## src/rtl/ext_pkg.sv

```systemverilog
// ext_pkg: mode encodings and buffer depth shared by the extension unit files
package ext_pkg;
  localparam logic [1:0] EXT_ZERO   = 2'b00;
  localparam logic [1:0] EXT_SIGN   = 2'b01;
  localparam logic [1:0] EXT_UPPER  = 2'b10;
  localparam logic [1:0] EXT_BRANCH = 2'b11;
  localparam int EXT_DEPTH = 2;
endpackage

```

## src/rtl/ext_core.sv

```systemverilog
// ext_core: combinational zero/sign/upper/branch immediate extension
module ext_core
  import ext_pkg::*;
#(
  parameter int IN_W  = 16,
  parameter int OUT_W = 32
) (
  input  logic [IN_W-1:0]  in_data,
  input  logic [1:0]       in_mode,
  output logic [OUT_W-1:0] ext_data
);
  if (OUT_W < IN_W + 2) begin : g_bad_width
    $error("ext_core: OUT_W must be at least IN_W+2");
  end
  logic [OUT_W-1:0] zx, sx;
  assign zx = {{(OUT_W-IN_W){1'b0}}, in_data};
  assign sx = {{(OUT_W-IN_W){in_data[IN_W-1]}}, in_data};
  // branch offsets are word-scaled, so the sign-extended value drops its top two bits
  always_comb
    ext_data = in_mode == EXT_ZERO  ? zx :
               in_mode == EXT_SIGN  ? sx :
               in_mode == EXT_UPPER ? {in_data, {(OUT_W-IN_W){1'b0}}} :
                                      sx << 2;
endmodule

```

## src/rtl/ext_unit_pipe.sv

```systemverilog
// ext_unit_pipe: handshaked immediate extender with 2-entry result FIFO; EXT_UNIT_STATS_EN adds stat_count
module ext_unit_pipe
  import ext_pkg::*;
#(
  parameter int IN_W  = 16,
  parameter int OUT_W = 32
) (
  input  logic             clk,
  input  logic             rst,
  input  logic             in_valid,
  output logic             in_ready,
  input  logic [IN_W-1:0]  in_data,
  input  logic [1:0]       in_mode,
  output logic             out_valid,
  input  logic             out_ready,
  output logic [OUT_W-1:0] out_data
`ifdef EXT_UNIT_STATS_EN
  ,
  output logic [31:0]      stat_count
`endif
);
  logic [OUT_W-1:0] ext_data;
  logic [OUT_W-1:0] mem [EXT_DEPTH];
  logic             head, tail;
  logic [1:0]       count;
  logic             acc, con;
  ext_core #(.IN_W(IN_W), .OUT_W(OUT_W)) u_core (
    .in_data (in_data),
    .in_mode (in_mode),
    .ext_data(ext_data)
  );
  assign in_ready  = (count != 2'(EXT_DEPTH)) && !rst;
  assign out_valid = count != 2'd0;
  assign out_data  = mem[head];
  assign acc = in_valid && in_ready;
  assign con = out_valid && out_ready;
  // result is latched at accept time; reset clears entries so out_data reads zero
  always_ff @(posedge clk)
    if (rst) begin
      mem[0] <= '0;
      mem[1] <= '0;
      head   <= 1'b0;
      tail   <= 1'b0;
      count  <= 2'd0;
    end else begin
      if (acc) begin
        mem[tail] <= ext_data;
        tail      <= ~tail;
      end
      if (con) head <= ~head;
      count <= count + 2'(acc) - 2'(con);
    end
`ifdef EXT_UNIT_STATS_EN
  // consume counter, wraps naturally at 2^32
  always_ff @(posedge clk)
    stat_count <= rst ? 32'd0 : stat_count + 32'(con);
`endif
endmodule

```

## config.mk

```make
export PLATFORM = asap7
export DESIGN_NAME = ext_unit_pipe
export DESIGN_NICKNAME = d
export VERILOG_FILES = /design/src/rtl/ext_pkg.sv /design/src/rtl/ext_core.sv /design/src/rtl/ext_unit_pipe.sv
export SDC_FILE = /design/constraint.sdc
export NUM_CORES = 1
export LEC_CHECK = 0
export BUFFER_PORTS_ARGS = -buffer_cell BUFx3_ASAP7_75t_R
export CAP_MARGIN = 5
export CORE_AREA = 0.8 0.8 8.1 15.5
export CORNER = BC
export CTS_BUF_LIST = BUFx4_ASAP7_75t_R BUFx8_ASAP7_75t_R
export DETAILED_ROUTE_END_ITERATION = 8
export DIE_AREA = 0 0 8.9 16.3
export GPL_TIMING_DRIVEN = 0
export PLACE_DENSITY = 0.76
export SLEW_MARGIN = 40
export SYNTH_ARGS = -nofsm -noshare
export SYNTH_HDL_FRONTEND = slang
export SYNTH_SLANG_ARGS = --single-unit
```

## constraint.sdc

```tcl
# times in ps, capacitances in fF
create_clock -name clk -period 280 [get_ports clk]
set_clock_uncertainty 15 [all_clocks]
set_input_delay 84 -clock clk [delete_from_list [all_inputs] [get_ports clk]]
set_output_delay 84 -clock clk [all_outputs]
set_load 3 [all_outputs]
```

==> run metrics, run 1 <==
max cap viols 0; internal power 0.621 mW; synth top area cells DFFHQNx1 (36%), AO21x1 (9.9%), NOR2x1 (9.8%); vias in the first global route 3,853; Routed WL 1.13 mm; fin area 65.7 um^2; HPWL Detailed 856 um; Worst VDD drop 2710 uV; relative slew slack 0.842; worst hold path type register to register; hold_sp mem[0][9]; # port buffers 52; M2 WL between 400 and 500 um; clk buf depth 2; ys async rst share 0; yosys warns 1; top sig layer M5; Mean Syn Cell Area about 0.12 um^2; most used cell, CP BUFx3; # DRC 0; final hold vios 0; CTS Hold Bufs 0; Top FF cell, synth DFFHQNx1; register area around 20 um^2; power density over the cells 13,700 mW/mm^2; Sw Share 0.312; initial DRC count between 40 and 50; reg2reg end mem[1][6]; Slowest cell on crit path DFFHQNx1; maximum clock frequency 3620 MHz; Area Overhead vs Synth 16.7%; Period minus WS final roughly 280 ps; clk slew on worst S/H paths approximately 18 ps; maximum level of the CTS H-tree 3; Seq pwr share 0.457; M3 WL 606 um; Final Slew Violations 0; Via Count 4,041; RSZ-0062 raised after global routing yes; worst slew pin tran 50.4 ps; routability congestion estimate 0.543; worst r2r path cells 6; static leakage 40.9 nW; FF+latch count, synth between 60 and 70; Chip Height 16.3 um; worst hold path endpoint mem[0][9]; crit-path cells BUFx3 -> BUFx2 -> OA21x2 -> BUFx3; Crit. End Element primary output; routed length on M4 73 um; family with the most delay on the worst path buffers and inverters; Vias per Instance 6.32; Final setup viols 0; critical path arrival ~180 ps; cell area after synthesis between 50 and 60 um^2; status completed; Critical Path Fanout Max 10; top-count cell post-synth DFFHQNx1; Finished Core Util 0.619; Routed WL per cell 1.77 um; sw power 0.282 mW; R2R Setup Slk approximately 89 ps; boundary pin count 56; CP required 181 ps; core area about 110 um^2; CTS buffer count 9; Mapped Nets 485; Placed Instance Area around 64 um^2; global route overflow 0; share of cells above drive strength 1 0.333; Sink Count 69; CTS root buf BUFx4; Die Wd 8.90 um; Synth top area share 0.357; largest net degree at the start of global routing 13; Initial Utilization 0.530; Antenna Nets Post-Route 0; postcts setup bufs 0; Bufs and invs on worst path 3; WS Path Type register to primary output; Tot GR Track Use 0.0996; Cell Rows 54; worst-skew pair later-pin latency 47 ps; Filler cells around 650; First-pass DRT Iterations 3; register area share after synthesis 0.357; part of the cycle the worst path needs 0.987; max incr delay on CP 36 ps; Antenna Cells 0; Synth area leader DFFHQNx1; Clk pwr share 0.274; CTS tree done; # nets final 548; die area between 100 and 150 um^2; global-route wire length before repair roughly 1.8 mm; reg2reg start count[0]; CP startpoint kind register; combinational fraction of design power 0.269; worst hold path depth 2; most instantiated cells after synthesis DFFHQNx1 (69), AO21x1 (64), NOR2x1 (63), AND3x1 (61), OA21x2 (41); footprint of the multi-input gates between 30 and 40 um^2; Mapped Cells 463; Netlist cell types 21
[worst min-delay path, cell delays in order (launching register included)]
cell	delay [ps]
DFFHQNx1	39
NOR2x1	8
AO21x1	14
[layer usage]
layer  up-vias  GRT usage
M7           -          0
M6           0          0
M5           0     0.0258
M4          28     0.0305
M3         170      0.227
M2        2164      0.197
M1        1679          -
[area by class of cell]
class,instances,area share
inverter,41,0.0279
clock buffer,10,0.0166
buffer,42,0.0568
timing repair buffer,52,0.0692
tap,108,0.0479
sequential,69,0.306
multi-input combinational,311,0.469
clock inverter,6,0.00688
[worst max-delay path by stage]
| stage | from | endpoint | cells past startpoint |
|---|---|---|---|
| floorplan | in_valid | mem[1][16] | 6 |
| global placement | rst | in_ready | 4 |
| detailed placement | rst | in_ready | 4 |
| CTS | register | out_data[6] | 5 |
| global route | register | out_data[6] | 4 |
| finish | register | out_data[6] | 4 |
[placed cells by master, fill, tap and decap left out]
cell       n
OR2x2      1
INVx3      1
AND3x1    61
AO21x1    64
AO31x2    14
AO22x1    14
INVx4      1
INVx5      2
NAND2x2    2
NAND2x1   35
OR3x1      1
DFFHQNx1  69
BUFx2     24
OA211x2    3
INVx1     40
INVx2      3
BUFx6f     6
AOI21x1    1
BUFx8      1
OA21x2    41
BUFx4f     2
AND2x2     5
BUFx3     62
AND4x1     4
NOR2x1    63
AO32x1     2
BUFx4      9
[cells by family (layout without fill, tap and decap cells)]
logic type	count (synthesis)	in the layout	synth area share
buf+inv	83	151	0.0958
flops	69	69	0.357
compound gates	139	139	0.277
simple gates	172	172	0.270
[sequential cells by signal (all words and copies together), names as in the netlist, named ones only]
name,flops
mem,64
tail,1
count,2
head,1
[through the flow]
step / setup WS, ps / power, mW / instances / hold slack (ps) / TNS [ps]
finish: 3.52 / 0.903 / 639 / 33.2 / 0
global route: -2.58 / 0.926 / 639 / 34.5 / -35.8
CTS: 2.61 / 0.905 / 639 / 32.6 / 0
detailed placement: 38.7 / 0.668 / 623 / 32.3 / 0
floorplan: 50.0 / 0.601 / 463 / 31.1 / 0
global placement: 38.3 / 0.667 / 623 / 32.1 / 0
[power groups by stage]
stage | Combinational (mW) | Sequential, mW | Clock, mW
CTS | 0.243 | 0.413 | 0.249
global placement | 0.240 | 0.426 | 0
global route | 0.251 | 0.414 | 0.260
floorplan | 0.176 | 0.426 | 0
finish | 0.243 | 0.413 | 0.247
detailed placement | 0.241 | 0.427 | 0
[what timing repair did]
action,CTS,global route
resized for setup,7,1
setup endpoints to repair,30,30
gates cloned,0,0
Power figures use the tool's default switching activity.
==> run 2, diff against run 1 <==
--- a/config.mk
+++ b/config.mk
@@ -14,6 +14,7 @@
 export DIE_AREA = 0 0 8.9 16.3
 export GPL_TIMING_DRIVEN = 0
 export PLACE_DENSITY = 0.76
+export SETUP_SLACK_MARGIN = 30.0
 export SLEW_MARGIN = 40
 export SYNTH_ARGS = -nofsm -noshare
 export SYNTH_HDL_FRONTEND = slang
==> run metrics, run 2 (synthesis results as in run 1) <==
worst r2r path cells 6 (unchanged); status completed (unchanged); maximum level of the CTS H-tree 3 (unchanged); HPWL Detailed 856 um (unchanged); Initial Utilization 0.530 (unchanged); global-route wire length before repair 1.81 mm (was 1.80 mm); RSZ-0062 raised after global routing yes (unchanged); vias in the first global route 3,875 (was 3,853); CP startpoint kind register (unchanged); Area Overhead vs Synth 18.1% (was 16.7%); Antenna Cells 0 (unchanged); hold_sp mem[0][9] (unchanged); share of cells above drive strength 1 0.337 (was 0.333); Vias per Instance 6.26 (was 6.32); Via Count 4,021 (was 4,041); maximum clock frequency 3750 MHz (was 3620 MHz); # port buffers 52 (unchanged); worst slew pin tran 49.9 ps (was 50.4 ps); Final TNS setup 0 ps (unchanged); CTS tree done (unchanged); DP Cell Count 623 (unchanged); # DRC 0 (unchanged); Routed WL per cell 1.76 um (was 1.77 um); die area 145 um^2 (unchanged); max cap viols 0 (unchanged); largest net degree at the start of global routing 13 (unchanged); Placed Instance Area 64.0 um^2 (unchanged); Die Wd 8.90 um (unchanged); static leakage 42.5 nW (was 40.9 nW); worst-skew pair later-pin latency 47 ps (about the same); WS Path Type register to primary output (unchanged); Sink Count 69 (unchanged); reg2reg end mem[0][2] (was mem[1][6]); Antenna Nets Post-Route 0 (unchanged); worst hold path endpoint mem[0][9] (unchanged); Final setup viols 0 (unchanged); CTS Hold Bufs 0 (unchanged); Critical Path Fanout Max 10 (unchanged); CTS root buf BUFx4 (unchanged); max incr delay on CP 39 ps (was 36 ps); Worst VDD drop 2730 uV (was 2710 uV); Tot GR Track Use 0.100 (was 0.0996); clk slew on worst S/H paths 17 ps (was 18 ps); First-pass DRT Iterations 2 (was 3); Regs by FF count mem (64), count (2) (unchanged); global route overflow 0 (unchanged); final hold slack 33.1 ps (was 33.2 ps); crit-path cells BUFx6f -> BUFx3 -> OA21x2 -> BUFx3 (was BUFx3 -> BUFx2 -> OA21x2 -> BUFx3); final hold vios 0 (unchanged); power density over the cells 13,700 mW/mm^2 (about the same); relative slew slack 0.844 (was 0.842); Slowest cell on crit path DFFHQNx1 (unchanged); worst hold path type register to register (unchanged); Period minus WS final 267 ps (was 276 ps); Crit. End Element primary output (unchanged); worst hold path depth 2 (unchanged); R2R Setup Slk 99 ps (was 89 ps); critical path arrival 168 ps (was 177 ps); CTS buffer count 9 (unchanged); part of the cycle the worst path needs 0.952 (was 0.987); Routed WL 1.13 mm (about the same); Largest register FFs 64 (unchanged); routability congestion estimate 0.543 (unchanged); non-filler cells, final 642 (was 639); core area 106 um^2 (unchanged); fin area 66.5 um^2 (was 65.7 um^2); initial DRC count 50 (was 48); Final Slew Violations 0 (unchanged); # nets final 551 (was 548); CP required 181 ps (about the same); largest register by flop count mem (unchanged); commonest non-fill, non-tap cell in the layout DFFHQNx1 (unchanged); most used cell, CP BUFx3 (unchanged); commonest cells after routing, fill and taps aside DFFHQNx1 (69), BUFx3 (67), AO21x1 (64) (was DFFHQNx1 (69), AO21x1 (64), NOR2x1 (63)); reg2reg start count[1] (was count[0]); boundary pin count 56 (unchanged); Cell Rows 54 (unchanged); clk buf depth 2 (unchanged); Chip Height 16.3 um (unchanged); Finished Core Util 0.626 (was 0.619)
[run 2: cell count changes in the layout (fill, tap and decap cells not counted)]
cell,previous run,this run
BUFx2,24,21
BUFx3,62,67
BUFx12f,0,3
BUFx4f,2,0
[run 2: worst max-delay path by stage]
stage | start | end | cells after the start
after detailed placement | rst | in_ready | 4
after global placement | rst | in_ready | 4
final | register | out_data[6] | 4
after global routing | register | out_data[29] | 5
after CTS | register | out_data[22] | 5
after floorplan | in_valid | mem[1][16] | 6
[run 2: what timing repair did]
action,in CTS,in global routing
gates resized for setup,16,2
setup endpoints to repair,33,32
setup buffers,3,0
[run 2: per-stage QoR]
| step | worst slack (ps) | power (mW) |
|---|---|---|
| final | 13.4 | 0.909 |
| after global routing | 6.70 | 0.933 |
| after CTS | 13.3 | 0.911 |
| after detailed placement | 38.7 | 0.668 |
| after global placement | 38.3 | 0.667 |
| after floorplan | 50.0 | 0.601 |
[run 2: cell type report]
type | count | area [um^2]
multi-input cells | 311 | 30.8
repair buffers | 55 | 4.81
clock buffers | 10 | 1.09
fillers | 646 | 39.8
clock inverters | 6 | 0.452
inverters | 41 | 1.84
well taps | 108 | 3.15
plain buffers | 42 | 4.24
flip-flops and latches | 69 | 20.1
[run 2: power breakdown]
group	switching, mW	internal, mW	leakage [nW]	total [mW]
registers	0.0145	0.398	11.3	0.413
logic	0.125	0.125	30.0	0.250
clock network	0.143	0.104	1.15	0.247
[run 2: layer usage]
| layer | share of wire | up-vias | wire, um | track usage |
|---|---|---|---|---|
| M4 | 0.074 | 27 | 84 | 0.0305 |
| M6 | 0 | 0 | 0 | 0 |
| M2 | 0.37 | 2118 | 415 | 0.201 |
| M7 | 0 | - | 0 | 0 |
| M1 | - | 1685 | - | - |
| M5 | 0.019 | 0 | 22 | 0.0258 |
| M3 | 0.54 | 191 | 606 | 0.226 |
[run 2: critical path, delay by kind of cell (launching register included)]
family                 cells  cell delay (ps)
AO/OA/AOI/OAI              1               21
buffers and inverters      3               58
flip-flops                 1               39
==> run 3, diff against run 2 <==
==> constraint.sdc (replaced) <==
# times in ps, capacitances in fF
create_clock -name clk -period 290 [get_ports clk]
set_clock_uncertainty 15 [all_clocks]
set_input_delay 87 -clock clk [delete_from_list [all_inputs] [get_ports clk]]
set_output_delay 87 -clock clk [all_outputs]
set_load 3 [all_outputs]
==> run metrics, run 3 (synthesis results as in run 1) <==
status completed (unchanged); Die Wd 8.90 um (unchanged); Critical Path Fanout Max 10 (unchanged); global route overflow 0 (unchanged); Final setup viols 0 (unchanged); boundary pin count 56 (unchanged); Initial Utilization 0.530 (unchanged); Sw Share 0.311 (about the same); commonest cells after routing, fill and taps aside DFFHQNx1 (69), BUFx3 (66), AO21x1 (64) (was DFFHQNx1 (69), BUFx3 (67), AO21x1 (64)); Seq pwr share 0.455 (was 0.454); Tot GR Track Use 0.100 (about the same); internal power 0.605 mW (was 0.627 mW); # port buffers 52 (unchanged); CTS buffer count 9 (unchanged); vias in the first global route 3,864 (was 3,875); Bufs and invs on worst path 3 (unchanged); relative slew slack 0.844 (about the same); core area 106 um^2 (unchanged); worst-skew pair later-pin latency 47 ps (about the same); commonest non-fill, non-tap cell in the layout DFFHQNx1 (unchanged); First-pass DRT Iterations 2 (unchanged); Period minus WS final roughly 270 ps; Sink Count 69 (unchanged); Final Slew Violations 0 (unchanged); Finished Core Util 0.625 (was 0.626); Final TNS setup 0 ps (unchanged); crit-path cells BUFx6f -> BUFx3 -> OA21x2 -> BUFx3 (unchanged); Largest register FFs 64 (unchanged); routability congestion estimate 0.543 (unchanged); maximum level of the CTS H-tree 3 (unchanged); reg2reg start count[0] (was count[1]); part of the cycle the worst path needs 0.935; Antenna Cells 0 (unchanged); reg2reg end mem[1][7] (was mem[0][2]); power density over the cells 13,200 mW/mm^2 (was 13,700 mW/mm^2); CP required 188 ps (was 181 ps); critical path endpoint out_data[6] (unchanged); initial DRC count 34 (was 50); maximum clock frequency ~3700 MHz; CP startpoint kind register (unchanged); final hold vios 0 (unchanged); worst hold path type register to register (unchanged); fin area 66.4 um^2 (was 66.5 um^2); largest register by flop count mem (unchanged); M2 WL 419 um (was 415 um); max cap viols 0 (unchanged); CTS root buf BUFx4 (unchanged); Slowest cell on crit path DFFHQNx1 (unchanged); Placed Instance Area 64.0 um^2 (unchanged); global-route wire length before repair 1.81 mm (about the same); RSZ-0062 raised after global routing yes (unchanged); family with the most delay on the worst path buffers and inverters (unchanged); M3 WL 608 um (was 606 um); combinational fraction of design power 0.273 (was 0.274); non-filler cells, final 641 (was 642); # DRC 0 (unchanged); Routed WL per cell 1.77 um (was 1.76 um); Routed WL 1.13 mm (about the same); clk buf depth 2 (unchanged); die area 145 um^2 (unchanged); critical path arrival 169 ps (was 168 ps); static leakage 42.4 nW (was 42.5 nW); sw power 0.273 mW (was 0.283 mW); Worst VDD drop 2660 uV (was 2730 uV); R2R Setup Slk 100 ps (was 99 ps); Worst path depth 4 (unchanged); Chip Height 16.3 um (unchanged); WS Path Type register to primary output (unchanged); dpl ws 42.7 ps (was 38.7 ps); HPWL Detailed 856 um (unchanged); largest net degree at the start of global routing 13 (unchanged); worst slew pin tran 49.8 ps (was 49.9 ps); setup ws final 18.8 ps (was 13.4 ps); Regs by FF count mem (64), count (2) (unchanged); Crit. End Element primary output (unchanged); Via Count 4,042 (was 4,021); max incr delay on CP 39 ps (about the same); Area Overhead vs Synth 17.9% (was 18.1%); Antenna Nets Post-Route 0 (unchanged); DP Cell Count 623 (unchanged); worst r2r path cells 6 (unchanged); most used cell, CP BUFx3 (unchanged); share of cells above drive strength 1 0.336 (was 0.337); final hold slack 33.2 ps (was 33.1 ps); # nets final 550 (was 551); routed length on M4 82 um (was 84 um); Vias per Instance 6.31 (was 6.26); Clk pwr share 0.272 (was 0.271); CTS tree done (unchanged); Cell Rows 54 (unchanged); total power 0.878 mW (was 0.909 mW); clk slew on worst S/H paths 18 ps (was 17 ps)
## run 3: cell types whose count changed in the layout (fill, tap and decap cells not counted)
| cell | delta |
|---|---|
| BUFx3 | -1 |
## run 3: worst min-delay path by stage
stage	startpoint	to	slack, ps	cells after the start
3_3_place_gp	mem[0][9]	mem[0][9]	32	2
5_1_grt	mem[0][9]	mem[0][9]	35	2
4_1_cts	mem[0][9]	mem[0][9]	33	2
6_report	mem[0][9]	mem[0][9]	33	2
3_5_place_dp	mem[0][9]	mem[0][9]	32	2
2_1_floorplan	mem[0][9]	mem[0][9]	31	2
## run 3: per-layer routing
metal  track usage  vias to the layer above  part of all wire
M1               -                     1683                 -
M2           0.201                     2143              0.37
M3           0.226                      189              0.54
M4          0.0305                       27             0.072
M5          0.0258                        0             0.019
M6               0                        0                 0
M7               0                        -                 0
## run 3: timing repair
item	in CTS	in global routing
setup endpoints to repair	32	32
gates resized for setup	16	2
pin swaps	0	0
hold buffers	0	0
setup buffers	2	0
cloned	0	0
## run 3: cell type report
type / instances / area [um^2]
multi-input combinational: 311 / 30.8
clock buffer: 10 / 1.09
buffer: 42 / 4.24
clock inverter: 6 / 0.452
tap: 108 / 3.15
sequential: 69 / 20.1
fill: 645 / 39.9
inverter: 41 / 1.84
timing repair buffer: 54 / 4.72
## run 3: worst min-delay path, stage by stage (launching register included)
cell and delay (ps):
DFFHQNx1 39, NOR2x1 7, AO21x1 14
## run 3: power by group through the flow
| stage | combinational, mW | sequential (mW) | clock [mW] |
|---|---|---|---|
| CTS | 0.239 | 0.399 | 0.241 |
| detailed placement | 0.233 | 0.412 | 0 |
| global placement | 0.232 | 0.412 | 0 |
| finish | 0.240 | 0.399 | 0.239 |
| floorplan | 0.170 | 0.411 | 0 |
| global route | 0.249 | 0.400 | 0.252 |
